[src/rtl/mem_arbiter_if.sv]
// Core-side request/response ports plus the single memory port
// of the IF/LS memory arbiter.
interface mem_arbiter_if #(
  parameter int ADDR_W = 8,
  parameter int DATA_W = 8
);
  logic              if_req_valid;
  logic              if_req_ready;
  logic [ADDR_W-1:0] if_addr;
  logic              if_rsp_valid;
  logic [DATA_W-1:0] if_rsp_data;
  logic              ls_req_valid;
  logic              ls_req_ready;
  logic              ls_req_we;
  logic [ADDR_W-1:0] ls_addr;
  logic [DATA_W-1:0] ls_wdata;
  logic              ls_rsp_valid;
  logic [DATA_W-1:0] ls_rsp_data;
  logic              mem_write;
  logic [ADDR_W-1:0] mem_address;
  logic [DATA_W-1:0] mem_input_data;
  logic [DATA_W-1:0] mem_output_data;
  logic              busy;

  modport master (
    output if_req_valid, if_addr,
    output ls_req_valid, ls_req_we,
    output ls_addr, ls_wdata,
    output mem_output_data,
    input  if_req_ready, if_rsp_valid,
    input  if_rsp_data,
    input  ls_req_ready, ls_rsp_valid,
    input  ls_rsp_data,
    input  mem_write, mem_address,
    input  mem_input_data, busy
  );

  modport slave (
    input  if_req_valid, if_addr,
    input  ls_req_valid, ls_req_we,
    input  ls_addr, ls_wdata,
    input  mem_output_data,
    output if_req_ready, if_rsp_valid,
    output if_rsp_data,
    output ls_req_ready, ls_rsp_valid,
    output ls_rsp_data,
    output mem_write, mem_address,
    output mem_input_data, busy
  );
endinterface

[src/rtl/mem_arbiter.sv]
// Arbitrates one single-port memory between instruction fetch
// and load/store, one access in flight at a time.
module mem_arbiter #(
  parameter int ADDR_W   = 8,
  parameter int DATA_W   = 8,
  parameter int RD_LAT   = 1,
  parameter int ARB_MODE = 0
) (
  input logic          clk,
  input logic          rst_n,
  mem_arbiter_if.slave bus
);
  typedef enum logic [1:0] {
    IDLE,
    ACCESS,
    RESP
  } state_t;

  localparam int CNT_W = $clog2(RD_LAT + 2);

  state_t            state;
  logic              owner_ls;
  logic              we_q;
  logic              last_ls;
  logic [CNT_W-1:0]  cnt;
  logic              mw_q;
  logic [ADDR_W-1:0] addr_q;
  logic [DATA_W-1:0] wd_q;
  logic              if_rv_q;
  logic              ls_rv_q;
  logic [DATA_W-1:0] if_rd_q;
  logic [DATA_W-1:0] ls_rd_q;

  logic tie_ls;
  logic grant_ls;
  logic grant_if;
  logic idle;
  logic last_acc;

  // On a tie LS wins unless it was the last port served (RR)
  assign tie_ls   = (ARB_MODE != 0) || !last_ls;
  assign grant_ls = bus.ls_req_valid &&
                    (!bus.if_req_valid || tie_ls);
  assign grant_if = bus.if_req_valid && !grant_ls;
  assign idle     = (state == IDLE);
  assign last_acc = we_q || (cnt == CNT_W'(RD_LAT));

  assign bus.if_req_ready   = rst_n && idle && grant_if;
  assign bus.ls_req_ready   = rst_n && idle && grant_ls;
  assign bus.if_rsp_valid   = if_rv_q;
  assign bus.if_rsp_data    = if_rd_q;
  assign bus.ls_rsp_valid   = ls_rv_q;
  assign bus.ls_rsp_data    = ls_rd_q;
  assign bus.mem_write      = mw_q;
  assign bus.mem_address    = addr_q;
  assign bus.mem_input_data = wd_q;
  assign bus.busy           = !idle;

  always_ff @(posedge clk or negedge rst_n) begin
    if (!rst_n) begin
      state    <= IDLE;
      owner_ls <= 1'b0;
      we_q     <= 1'b0;
      last_ls  <= 1'b0;
      cnt      <= '0;
      mw_q     <= 1'b0;
      addr_q   <= '0;
      wd_q     <= '0;
      if_rv_q  <= 1'b0;
      ls_rv_q  <= 1'b0;
      if_rd_q  <= '0;
      ls_rd_q  <= '0;
    end else begin
      mw_q    <= 1'b0;
      if_rv_q <= 1'b0;
      ls_rv_q <= 1'b0;
      unique case (state)
        IDLE: begin
          if (grant_ls || grant_if) begin
            owner_ls <= grant_ls;
            last_ls  <= grant_ls;
            we_q     <= grant_ls && bus.ls_req_we;
            mw_q     <= grant_ls && bus.ls_req_we;
            addr_q   <= grant_ls ? bus.ls_addr
                                 : bus.if_addr;
            if (grant_ls) wd_q <= bus.ls_wdata;
            cnt      <= '0;
            state    <= ACCESS;
          end
        end
        ACCESS: begin
          if (last_acc) begin
            state <= RESP;
            if (owner_ls) begin
              ls_rv_q <= 1'b1;
              ls_rd_q <= we_q ? '0 : bus.mem_output_data;
            end else begin
              if_rv_q <= 1'b1;
              if_rd_q <= bus.mem_output_data;
            end
          end else begin
            cnt <= cnt + CNT_W'(1);
          end
        end
        RESP: state <= IDLE;
        default: state <= IDLE;
      endcase
    end
  end
endmodule
[src/flat_wrapper.sv]
// flat-port wrapper written by rule: the top's interface ports become plain ports
module mem_arbiter_flat 
#(
  parameter int ADDR_W   = 8,
  parameter int DATA_W   = 8,
  parameter int RD_LAT   = 1,
  parameter int ARB_MODE = 0
)
  (clk, rst_n, bus_if_req_valid, bus_if_addr, bus_ls_req_valid, bus_ls_req_we, bus_ls_addr, bus_ls_wdata, bus_mem_output_data, bus_if_req_ready, bus_if_rsp_valid, bus_if_rsp_data, bus_ls_req_ready, bus_ls_rsp_valid, bus_ls_rsp_data, bus_mem_write, bus_mem_address, bus_mem_input_data, bus_busy);
  mem_arbiter_if #(.ADDR_W(ADDR_W), .DATA_W(DATA_W)) bus_i ();
  input logic clk;
  input logic rst_n;
  input wire logic [$bits(bus_i.if_req_valid)-1:0] bus_if_req_valid;
  input wire logic [$bits(bus_i.if_addr)-1:0] bus_if_addr;
  input wire logic [$bits(bus_i.ls_req_valid)-1:0] bus_ls_req_valid;
  input wire logic [$bits(bus_i.ls_req_we)-1:0] bus_ls_req_we;
  input wire logic [$bits(bus_i.ls_addr)-1:0] bus_ls_addr;
  input wire logic [$bits(bus_i.ls_wdata)-1:0] bus_ls_wdata;
  input wire logic [$bits(bus_i.mem_output_data)-1:0] bus_mem_output_data;
  output wire logic [$bits(bus_i.if_req_ready)-1:0] bus_if_req_ready;
  output wire logic [$bits(bus_i.if_rsp_valid)-1:0] bus_if_rsp_valid;
  output wire logic [$bits(bus_i.if_rsp_data)-1:0] bus_if_rsp_data;
  output wire logic [$bits(bus_i.ls_req_ready)-1:0] bus_ls_req_ready;
  output wire logic [$bits(bus_i.ls_rsp_valid)-1:0] bus_ls_rsp_valid;
  output wire logic [$bits(bus_i.ls_rsp_data)-1:0] bus_ls_rsp_data;
  output wire logic [$bits(bus_i.mem_write)-1:0] bus_mem_write;
  output wire logic [$bits(bus_i.mem_address)-1:0] bus_mem_address;
  output wire logic [$bits(bus_i.mem_input_data)-1:0] bus_mem_input_data;
  output wire logic [$bits(bus_i.busy)-1:0] bus_busy;
  assign bus_i.if_req_valid = bus_if_req_valid;
  assign bus_i.if_addr = bus_if_addr;
  assign bus_i.ls_req_valid = bus_ls_req_valid;
  assign bus_i.ls_req_we = bus_ls_req_we;
  assign bus_i.ls_addr = bus_ls_addr;
  assign bus_i.ls_wdata = bus_ls_wdata;
  assign bus_i.mem_output_data = bus_mem_output_data;
  assign bus_if_req_ready = bus_i.if_req_ready;
  assign bus_if_rsp_valid = bus_i.if_rsp_valid;
  assign bus_if_rsp_data = bus_i.if_rsp_data;
  assign bus_ls_req_ready = bus_i.ls_req_ready;
  assign bus_ls_rsp_valid = bus_i.ls_rsp_valid;
  assign bus_ls_rsp_data = bus_i.ls_rsp_data;
  assign bus_mem_write = bus_i.mem_write;
  assign bus_mem_address = bus_i.mem_address;
  assign bus_mem_input_data = bus_i.mem_input_data;
  assign bus_busy = bus_i.busy;
  mem_arbiter #(.ADDR_W(ADDR_W), .DATA_W(DATA_W), .RD_LAT(RD_LAT), .ARB_MODE(ARB_MODE)) u_core (.clk(clk), .rst_n(rst_n), .bus(bus_i));
endmodule
[config.mk]
export PLATFORM = ihp-sg13g2
export DESIGN_NAME = mem_arbiter_flat
export DESIGN_NICKNAME = d
export VERILOG_FILES = /design/src/rtl/mem_arbiter_if.sv /design/src/rtl/mem_arbiter.sv /design/src/flat_wrapper.sv
export SDC_FILE = /design/constraint.sdc
export NUM_CORES = 1
export LEC_CHECK = 0
export BUFFER_PORTS_ARGS = -buffer_cell sg13g2_buf_2
export CAP_MARGIN = 20
export CORE_ASPECT_RATIO = 0.8
export CORE_MARGIN = 20
export CORE_UTILIZATION = 25
export CTS_CLUSTER_DIAMETER = 200
export DETAILED_ROUTE_END_ITERATION = 8
export GPL_ROUTABILITY_DRIVEN = 0
export PLACE_DENSITY = 0.54
export SLEW_MARGIN = 20
export SYNTH_ARGS = -nofsm -noshare
export SYNTH_HDL_FRONTEND = slang
export SYNTH_SLANG_ARGS = --single-unit
[constraint.sdc]
create_clock -name clk -period 2.65 [get_ports clk]
set_clock_uncertainty 0.2 [all_clocks]
set_input_delay 0 -clock clk [delete_from_list [all_inputs] [get_ports clk]]
set_output_delay 0 -clock clk [all_outputs]
set_load 0.01 [all_outputs]
# Word-level counts from Yosys, hierarchy flattened
# Cells that the tools add are included.
# totals
ff_bits	41
out_inout_bits	38
word_cells	55
# op_classes
addsub	1
n_eq_ne	5
muxes	16
bitwise_logic	1
reduce_logical	21
# op_table
op	count
$mux 8	2
$reduce_and 3->1	4
$mux 1	8
$mux 2	4
$pmux 2 s2	2
$logic_and 1x1->1	6
$eq 2x1->1 const B	2
$logic_not 1->1	4
$ne 2x2->1 const B	2
$reduce_and 2->1	2
$logic_or 1x1->1	3
$add 2x1->2 const B	1
$logic_not 2->1	1
$ne 2x1->1 const B	1
$reduce_bool 2->1	1
$not 1->1	1

# Longest topological paths before layout
# Gate-level depths: netlist of run 1.
# logic_depth
ltp_word	8
depth_mapped	6

# Worst setup path after synthesis of run 1
# OpenSTA, ideal clock, no wires.
# synth_timing
path_type	reg-to-reg
startpoint	register u_core.we_q
endpoint	register u_core.if_rd_q[0], in the netlist u_core.bus.if_rsp_data[0]
setup_time_ns	0.122
arrival_ns	0.712
path_slack_ns	1.616
stages_incl_launch_ff	7
n_path_buf	2
synth_period_minus_slack_ns	1.034
cell_sequence	dfrbpq_1 -> buf_8 -> inv_2 -> a21oi_2 -> nor2b_2 -> buf_8 -> mux2_1
# synth_between
elab_chain_len	2
# synth_lines
element	line	rtl
start: declaration	mem_arbiter.sv:23	logic we_q;
start signal: assignment	mem_arbiter.sv:82	we_q <= grant_ls && bus.ls_req_we;
$logic_or 1x1->1	mem_arbiter.sv:46	assign last_acc = we_q || (cnt == CNT_W'(RD_LAT));
$reduce_and 3->1 (no source line)	n/a	
end signal: assignment	mem_arbiter.sv:99	if_rd_q <= bus.mem_output_data;
end: declaration	mem_arbiter.sv:31	logic [DATA_W-1:0] if_rd_q;
# Every way passes these cells.
# A chain may end at the register's enable or synchronous reset.

# Final worst setup path of run 1
# layout_timing
startpoint	input bus_ls_req_valid
endpoint	register u_core.addr_q[3], in the netlist u_core.bus.mem_address[3]
# layout_between
elab_chain_len	5
elab_cells_between_ends	6
classes_between	mux (1); reduce/logical (5)
# layout_lines
element	line	rtl
start: declaration	flat_wrapper.sv:15	input wire logic [$bits(bus_i.ls_req_valid)-1:0] bus_ls_req_valid;
$logic_and 1x1->1 (*)	mem_arbiter.sv:42	assign grant_ls = bus.ls_req_valid &&
$logic_not 1->1	mem_arbiter.sv:44	assign grant_if = bus.if_req_valid && !grant_ls;
$logic_and 1x1->1	mem_arbiter.sv:44	
$logic_or 1x1->1	mem_arbiter.sv:79	if (grant_ls || grant_if) begin
$reduce_and 2->1 (no source line)	n/a	
end signal: assignment	mem_arbiter.sv:84	addr_q <= grant_ls ? bus.ls_addr
end: declaration	mem_arbiter.sv:27	logic [ADDR_W-1:0] addr_q;
# Mark *: on every way between the ends. The rest lies on a longest branch, timed or not.

==> run metrics, run 1 <==
nets approximately 310; Netlist cell types 22; Critical path buffers and inverters 5; CTS tree built; final worst path period need between 1.5 and 2 ns; Final Max Slew Viols 0; Die W 166 microns; cell area power density 512 mW/mm^2; RSZ-0062 raised after global routing no; Worst slew margin 0.887; Setup crit start bus_ls_req_valid; Max Freq about 0.60 GHz; min-delay worst type register to register; synth warn 1; status completed; final hold vios 0; Synth Cell Area 0.00318 sq mm; clk sink count 41; CORE AREA 0.0119 sq mm; synthesized area per cell 22.2 sq um; Fillers 759; die span in y about 140 microns; Min-Delay Startpoint u_core.cnt[1]; setup violators final 0; Vias 1382; Row Count 25; Area growth syn-to-layout 47.0%; Clock Pin Slew Worst Setup and Hold Paths ~0.040 ns; Iter 0 DRT Violations 32; Final WS setup approximately 1.0 ns; HPWL after DPL 5580 microns; antenna-violating nets left 0; GRT overflow 0; drt via density 4.92; worst-margin pin slew 0.282 ns; Seq/Total Area, Yosys 0.632; Critical Path Max Stage Delay 0.37 ns; Worst setup SP type input port; crit-path cells dlygate4sd3_1 -> buf_2 -> o21ai_1 -> buf_1 -> buf_1 -> a21oi_1 -> a22oi_1 -> dlygate4sd3_1; Num CTS Buffers 9; total die area 0.0234 sq mm; drt first pass iters 4; Worst VDD drop 9320 uV; post-cts sizing count 0; TAP cells 0; max-fanout violation count 0; CTS Root Cell buf_4; GRT Total Usage 0.0432; number of port buffers 74; Crit path arrival time 1.56 ns; commonest cells after routing, fill and taps aside buf_2, dfrbpq_1, dlygate4sd3_1, mux2_1, inv_1; Initial Util 0.267; commonest non-fill, non-tap cell in the layout buf_2; critical path class input port to register; Synth Instances 143; total I/O pin count between 70 and 80; DRC 0; Slowest cell on crit path dlygate4sd3_1; Mapped Nets 180; pre-CTS setup slack 1.38 ns; first-pass GRT wire length 10900 microns; initial antenna violation count 0; worst-path maximum fanout 8; Final TNS setup 0 ns; WL/cell 26.1 microns; Lkg Pwr 480 nW; DP Cell Count 225; Post-Route WL about 7300 microns; fin crit share 0.624; max-cap viol count 0; Max H-tree Level 3; Clock Tree Buf Depth 2; data required time of the worst path approximately 2.6 ns; number of diodes 0; share of cells above drive strength 1 0.324; largest net degree at the start of global routing 9; Crit path max-delay family buffers and inverters; reg2reg start u_core.state[0]; postcts setup bufs 0; CP Capture Type register; vias in the first global route 1582; WHS 0.0884 ns; worst skew pair latency 0.22 ns; Non-Filler Instances about 280; flop and latch count out of synthesis 41
what timing repair did:
item,in CTS,in global routing
endpoints found under the hold margin,39,0
endpoints found under the setup margin,0,0
hold buffers,40,0
path summary, 6_finish.rpt:
check	to	slack (ns)	cells after the start
hold reg to reg	u_core.cnt[1]	0.09	1
hold / removal	u_core.cnt[1]	0.09	1
max in group asynchronous	u_core.bus.mem_input_data[3]	1.54	4
setup reg to reg	u_core.bus.mem_address[3]	1.01	7
min in group asynchronous	u_core.bus.ls_rsp_data[2]	0.19	2
setup / recovery	u_core.bus.mem_address[3]	1.0	8
logic make-up (layout without fill, tap and decap cells):
group	after synthesis	count (layout)	share of synthesized area
buf+inv	19	157	0.0548
compound gates	22	22	0.0707
flops	41	41	0.632
simple gates	37	37	0.106
mux	24	24	0.137
stage by stage:
stage | area, sq um | power (mW) | utilization
finish | 4670 | 2.39 | 0.393
global route | 4670 | 2.53 | 0.393
CTS | 4670 | 2.43 | 0.393
detailed placement | 3850 | 2.02 | 0.324
global placement | 3850 | 2.02 | 0.324
floorplan | 3180 | 1.73 | -
per-layer routing:
layer   track usage  wire length, microns  vias to the layer above
Metal4            0                     0                        0
Metal2        0.102                  3980                      597
Metal3       0.0744                  3350                        0
Metal1            -                     -                      785
Metal5            0                     0                        -
synthesized netlist by cell type (all sizes together):
| cell type | number | area share |
|---|---|---|
| dfrbpq | 41 | 0.63 |
| mux2 | 24 | 0.14 |
| nand2 | 14 | 0.034 |
| inv | 12 | 0.021 |
| nor2b | 11 | 0.033 |
| a21oi | 9 | 0.027 |
| a22oi | 9 | 0.031 |
| buf | 7 | 0.034 |
| and2 | 3 | 0.0086 |
| nand3 | 3 | 0.0086 |
| nor2 | 3 | 0.0080 |
| o21ai | 3 | 0.0086 |
| nand2b | 2 | 0.0091 |
| a21o | 1 | 0.0040 |
| and4 | 1 | 0.0046 |
flip-flops by register name, summed over array words and instances, names as in the netlist:
register and count:
u_core.cnt 2, u_core.bus.mem_address 8, u_core.bus.mem_input_data 8, u_core.owner_ls 1
u_core.bus.if_rsp_data 8, u_core.bus.ls_rsp_data 8, u_core.bus.mem_write 1, u_core.we_q 1
u_core.bus.if_rsp_valid 1, u_core.bus.ls_rsp_valid 1, u_core.state 2
area by class of cell:
class / instances / area [sq um] / area share
Clock inverter: 7 / 38.1 / 0.00815
Inverter: 12 / 67.1 / 0.0144
Timing Repair Buffer: 129 / 1430 / 0.307
Multi-Input combinational cell: 83 / 996 / 0.213
Clock buffer: 9 / 131 / 0.0280
Sequential cell: 41 / 2010 / 0.430
report_power, final:
group | switching [mW] | internal, mW
Clock | 0.141 | 0.133
Combinational | 0.319 | 0.468
Sequential | 0.0993 | 1.23
Total | 0.559 | 1.83
Note: power is estimated with default switching activity, not from simulation.
==> inputs of run 2 (changes only) <==
--- a/config.mk
+++ b/config.mk
@@ -5,6 +5,7 @@
 export SDC_FILE = /design/constraint.sdc
 export NUM_CORES = 1
 export LEC_CHECK = 0
+export ABC_AREA = 1
 export BUFFER_PORTS_ARGS = -buffer_cell sg13g2_buf_2
 export CAP_MARGIN = 20
 export CORE_ASPECT_RATIO = 0.8
@@ -13,7 +14,7 @@
 export CTS_CLUSTER_DIAMETER = 200
 export DETAILED_ROUTE_END_ITERATION = 8
 export GPL_ROUTABILITY_DRIVEN = 0
-export PLACE_DENSITY = 0.54
+export PLACE_DENSITY = 0.55
 export SLEW_MARGIN = 20
 export SYNTH_ARGS = -nofsm -noshare
 export SYNTH_HDL_FRONTEND = slang
==> constraint.sdc (replaced) <==
create_clock -name clk -period 1.4 [get_ports clk]
set_clock_uncertainty 0.2 [all_clocks]
set_input_delay 0 -clock clk [delete_from_list [all_inputs] [get_ports clk]]
set_output_delay 0 -clock clk [all_outputs]
set_load 0.01 [all_outputs]
==> run metrics, run 2 <==
total die area 0.0249 sq mm (+6.3%); GRT overflow 0 (unchanged); status completed; number of diodes 0 (unchanged); Commonest cells post-synth nand2_1, dfrbpq_1, inv_1; ys flop type dfrbpq_1; antenna-violating nets left 0 (unchanged); proportion of netlist area held by the largest area contributor 0.582 (-0.0499); Critical Path Max Stage Delay 0.36 ns (about the same); CP Capture Type register; Final TNS setup 0 ns (unchanged); final worst path period need 1.25 ns; Post-Route WL 8340 microns (+14%); max-fanout violation count 0 (unchanged); fin util 0.374 (-0.0194); CTS tree built; Initial Util 0.258 (-0.00944); data required time of the worst path 1.31 ns (-1.25 ns); setup violators final 0 (unchanged); TAP cells 0 (unchanged); Vias 1770 (+28%); final hold vios 0 (unchanged); Row Count 27 (+8.0%); synthesized area per cell 16.1 sq um (-27%); initial antenna violation count 0 (unchanged); drt first pass iters 3 (-1); RSZ-0062 raised after global routing no; GRT Total Usage 0.0459 (+0.00267); die span in y 145 microns (+3.0%); clk sink count 41 (unchanged); fin crit share 0.890; commonest cells after routing, fill and taps aside buf_2, nand2_1, dfrbpq_1, dlygate4sd3_1, inv_1; CORE AREA 0.0134 sq mm (+13%); WHS 0.0907 ns (+0.00229 ns); Area growth syn-to-layout 44.9%; Die W 171 microns (+3.2%); critical path class register to register; first-pass GRT wire length 12700 microns (+17%); share of cells above drive strength 1 0.263 (-0.0607); nets 393 (+26%); Worst setup SP type register; Synth Instances 214 (+50%); number of port buffers 74 (unchanged); Worst VDD drop 7460 uV (-20%); Seq/Total Area, Yosys 0.582 (-0.0499); Netlist cell types 16 (-27%); worst-path maximum fanout 3 (-5); synth warn 1 (unchanged); Lkg Pwr 549 nW (+14%); drt via density 4.90 (-0.31%); cell area power density 917 mW/mm^2 (+79%); Slowest cell on crit path dlygate4sd3_1; Clock Pin Slew Worst Setup and Hold Paths 0.04 ns (about the same); Num CTS Buffers 9 (unchanged); worst-margin pin slew 0.244 ns (-0.0383 ns); Area contributors post-synth dfrbpq_1, nand2_1, nand4_1; max-cap viol count 0 (unchanged); Clock Tree Buf Depth 2 (unchanged); commonest non-fill, non-tap cell in the layout buf_2; WL/cell 23.1 microns (-11%); worst skew pair latency 0.23 ns (about the same); Mapped Nets 251 (+39%); count leader, synth nand2_1; Max H-tree Level 3 (unchanged); total I/O pin count 75 (unchanged); HPWL after DPL 6300 microns (+13%); total power 4.59 mW (+92%); most used cell, CP inv_1; DRC 0 (unchanged); min-delay worst type register to register; Synth Cell Area 0.00345 sq mm (+8.6%); flop and latch count out of synthesis 41 (unchanged); Synth area leader dfrbpq_1; Max Freq 0.803 GHz; Crit path arrival time 1.16 ns (-0.40 ns); crit-path cells nor2_1 -> inv_1 -> nor2_2 -> nand2_1 -> inv_1 -> dlygate4sd3_1; largest net degree at the start of global routing 9 (unchanged); Worst slew margin 0.903 (+0.0153); Final Max Slew Viols 0 (unchanged); vias in the first global route 1963 (+24%); Iter 0 DRT Violations 64 (+100%); CTS Root Cell buf_4
-- run 2: final cells by class --
cell class	count	area (sq um)
Fill cell	884	8370
Sequential cell	41	2010
Timing Repair Buffer	141	1500
Multi-Input combinational cell	141	1200
Clock buffer	9	131
Inverter	22	122
Clock inverter	7	38.1
-- run 2: final timing paths --
kind / startpoint / end / slack, ns / depth (start not counted)
setup / recovery: u_core.state[0] / u_core.bus.mem_write / 0.15 / 6
hold / removal: u_core.bus.ls_rsp_data[4] / u_core.bus.ls_rsp_data[4] / 0.09 / 2
setup reg to reg: u_core.state[0] / u_core.bus.mem_write / 0.15 / 6
hold reg to reg: u_core.bus.ls_rsp_data[4] / u_core.bus.ls_rsp_data[4] / 0.09 / 2
max in group asynchronous: rst_n / u_core.bus.mem_input_data[1] / 0.39 / 4
min in group asynchronous: rst_n / u_core.state[0] / 0.13 / 2
-- run 2: layer usage --
metal	vias up	GRT usage	wire length, microns
Metal3	2	0.0783	3830
Metal4	0	0	6
Metal2	763	0.108	4510
Metal5	-	0	0
Metal1	1005	-	-
-- run 2: cells by family (layout without fill, tap and decap cells) --
kind of cell,after synthesis,after routing,synth area share
AO/OA/AOI/OAI,12,12,0.0315
AND/OR/NAND/NOR,129,129,0.316
buffers and inverters,32,179,0.0705
flip-flops,41,41,0.582
-- run 2: power by group --
group | switching, mW | internal, mW
combinational | 0.867 | 0.674
sequential | 0.175 | 2.34
clock | 0.280 | 0.251
total | 1.32 | 3.26
-- run 2: metrics by stage --
stage	cells	worst slack (ns)	cell area [sq um]
final	361	0.154	5000
after global placement	303	0.178	4190
after detailed placement	303	0.157	4190
after global routing	361	0.0336	5000
after floorplan	214	0.398	3450
after CTS	356	0.0246	4960
-- run 2: timing repair --
action                                  4_1_cts  5_1_grt
setup buffers                                 0        5
gates resized for setup                       0        1
endpoints found under the setup margin        0        2
hold buffers                                 37        0
endpoints found under the hold margin        43        0
-- run 2: critical path: cells and delay by family, from the launching register on --
kind          cells  cell delay [ns]
flops             1             0.19
simple gates      3             0.26
buf+inv           3             0.49
==> inputs of run 3 (changes only) <==
--- a/config.mk
+++ b/config.mk
@@ -15,6 +15,7 @@
 export DETAILED_ROUTE_END_ITERATION = 8
 export GPL_ROUTABILITY_DRIVEN = 0
 export PLACE_DENSITY = 0.55
+export REMOVE_ABC_BUFFERS = 1
 export SLEW_MARGIN = 20
 export SYNTH_ARGS = -nofsm -noshare
 export SYNTH_HDL_FRONTEND = slang
==> run metrics, run 3 (synthesized netlist as in run 2, its figures left out) <==
HPWL after DPL 6390 microns (+1.4%); CP Capture Type register; Sw Pwr 1.30 mW (-1.5%); Iter 0 DRT Violations 96 (+50%); Vias 1803 (+1.9%); most used cell, CP nand2_2; CTS Root Cell buf_4; Lkg Pwr 549 nW (+0.13%); internal power 3.26 mW (-0.26%); number of diodes 0 (unchanged); Sequential Power Share 0.553 (+0.005); Clk pwr share 0.117 (about the same); Cell Area, Placed 0.00419 sq mm (about the same); Non-Filler Instances 360 (-0.28%); fin crit share 0.932 (+0.0425); GRT Total Usage 0.0459 (unchanged); Combinational Power Share 0.330 (-0.006); min-delay worst type register to register; RSZ-0062 raised after global routing no; Area growth syn-to-layout 44.8% (about the same); Critical Path Max Stage Delay 0.36 ns (about the same); Crit path arrival time 1.22 ns (+0.06 ns); switching part of the total 0.286 (-0.00257); max-cap viol count 0 (unchanged); Num CTS Buffers 9 (unchanged); antenna-violating nets left 0 (unchanged); status completed; DRC 0 (unchanged); share of cells above drive strength 1 0.256 (-0.00760); first-pass GRT wire length 12400 microns (-2.3%); crit-path cells nand2_2 -> nand2_2 -> nor2_2 -> nand2_1 -> inv_1 -> dlygate4sd3_1; data required time of the worst path 1.31 ns (about the same); Final TNS setup 0 ns (unchanged); Worst setup SP type register; CORE AREA 0.0134 sq mm (unchanged); Clock Pin Slew Worst Setup and Hold Paths 0.05 ns (about the same); Critical path buffers and inverters 2 (-1); Row Count 27 (unchanged); worst-margin pin slew 0.264 ns (+0.0202 ns); Clock Tree Buf Depth 2 (unchanged); drt first pass iters 4 (+1); WL/cell 23.0 microns (-0.47%); Die W 171 microns (unchanged); Fillers 888 (+0.45%); number of port buffers 74 (unchanged); DP Cell Count 304 (+0.33%); worst-path maximum fanout 7 (+4); commonest cells after routing, fill and taps aside buf_2, nand2_1, dfrbpq_1, dlygate4sd3_1, inv_1; cell area power density 912 mW/mm^2 (-0.54%); GRT overflow 0 (unchanged); post-route cell area 0.00500 sq mm (about the same); final hold vios 0 (unchanged); Post-Route WL 8280 microns (-0.74%); Final Max Slew Viols 0 (unchanged); CTS tree built; Slowest cell on crit path dlygate4sd3_1; largest net degree at the start of global routing 9 (unchanged); TAP cells 0 (unchanged); max-fanout violation count 0 (unchanged); total die area 0.0249 sq mm (unchanged); Max Freq 0.766 GHz (-4.6%); total I/O pin count 75 (unchanged); drt via density 5.01 (+2.1%); initial antenna violation count 0 (unchanged); vias in the first global route 1883 (-4.1%); worst skew pair latency 0.23 ns (about the same); critical path class register to register; Worst VDD drop 6750 uV (-9.5%); Max H-tree Level 3 (unchanged); setup violators final 0 (unchanged); Crit path max-delay family buffers and inverters; commonest non-fill, non-tap cell in the layout buf_2; Initial Util 0.258 (unchanged); nets 392 (-0.25%); clk sink count 41 (unchanged); Worst slew margin 0.895 (-0.00805); die span in y 145 microns (unchanged); final worst path period need 1.31 ns (+0.0594 ns)
## run 3: layout make-up
type | instances | area (sq um) | share of cell area
Inverter | 22 | 122 | 0.0243
Sequential cell | 41 | 2010 | 0.402
Multi-Input combinational cell | 141 | 1200 | 0.240
Clock buffer | 9 | 131 | 0.0261
Clock inverter | 7 | 38.1 | 0.00763
Timing Repair Buffer | 140 | 1500 | 0.300
## run 3: what timing repair did
action                     4_1_cts  5_1_grt
hold endpoints to repair        48        0
hold buffers                    38        0
setup buffers                    0        2
setup endpoints to repair        0        2
gates resized for setup          0        1
## run 3: worst reg2reg max path, stage delays in order (launching register included)
cell and delay, ns:
dfrbpq_2 0.23, nand2_2 0.05, nand2_2 0.09, nor2_2 0.12, nand2_1 0.10, inv_1 0.04
dlygate4sd3_1 0.36
## run 3: layer usage
metal   vias to the layer above  GRT usage  wire (microns)
Metal5                        -          0               0
Metal4                        0          0             111
Metal3                       24     0.0716            3500
Metal2                      778      0.117            4670
Metal1                     1001          -               -
## run 3: per-stage QoR
stage	hold slack, ns	power [mW]	util	setup WS (ns)
final	0.0923	4.56	0.374	0.0947
after global routing	0.0829	4.87	0.374	0.00246
after CTS	0.0919	4.62	0.372	0.0304
after detailed placement	-0.0303	4.01	0.313	0.209
after global placement	-0.0337	3.99	0.313	0.210
after floorplan	-0.127	3.26	-	0.00760
## run 3: path summary, 6_finish.rpt
kind	startpoint	to	slack (ns)	depth (start not counted)
max	u_core.owner_ls	u_core.bus.mem_write	0.09	6
min	u_core.bus.ls_rsp_data[6]	u_core.bus.ls_rsp_data[6]	0.09	2
max reg2reg	u_core.owner_ls	u_core.bus.mem_write	0.09	6
min reg2reg	u_core.bus.ls_rsp_data[6]	u_core.bus.ls_rsp_data[6]	0.09	2
max in group asynchronous	rst_n	u_core.bus.mem_input_data[2]	0.44	4
min in group asynchronous	rst_n	u_core.bus.ls_rsp_data[1]	0.16	2
## run 3: power groups by stage
stage,combinational [mW],sequential [mW],clock (mW)
after floorplan,0.636,2.62,0
after global placement,1.45,2.55,0
after detailed placement,1.47,2.54,0
after CTS,1.54,2.53,0.552
after global routing,1.70,2.58,0.603
final,1.50,2.52,0.532
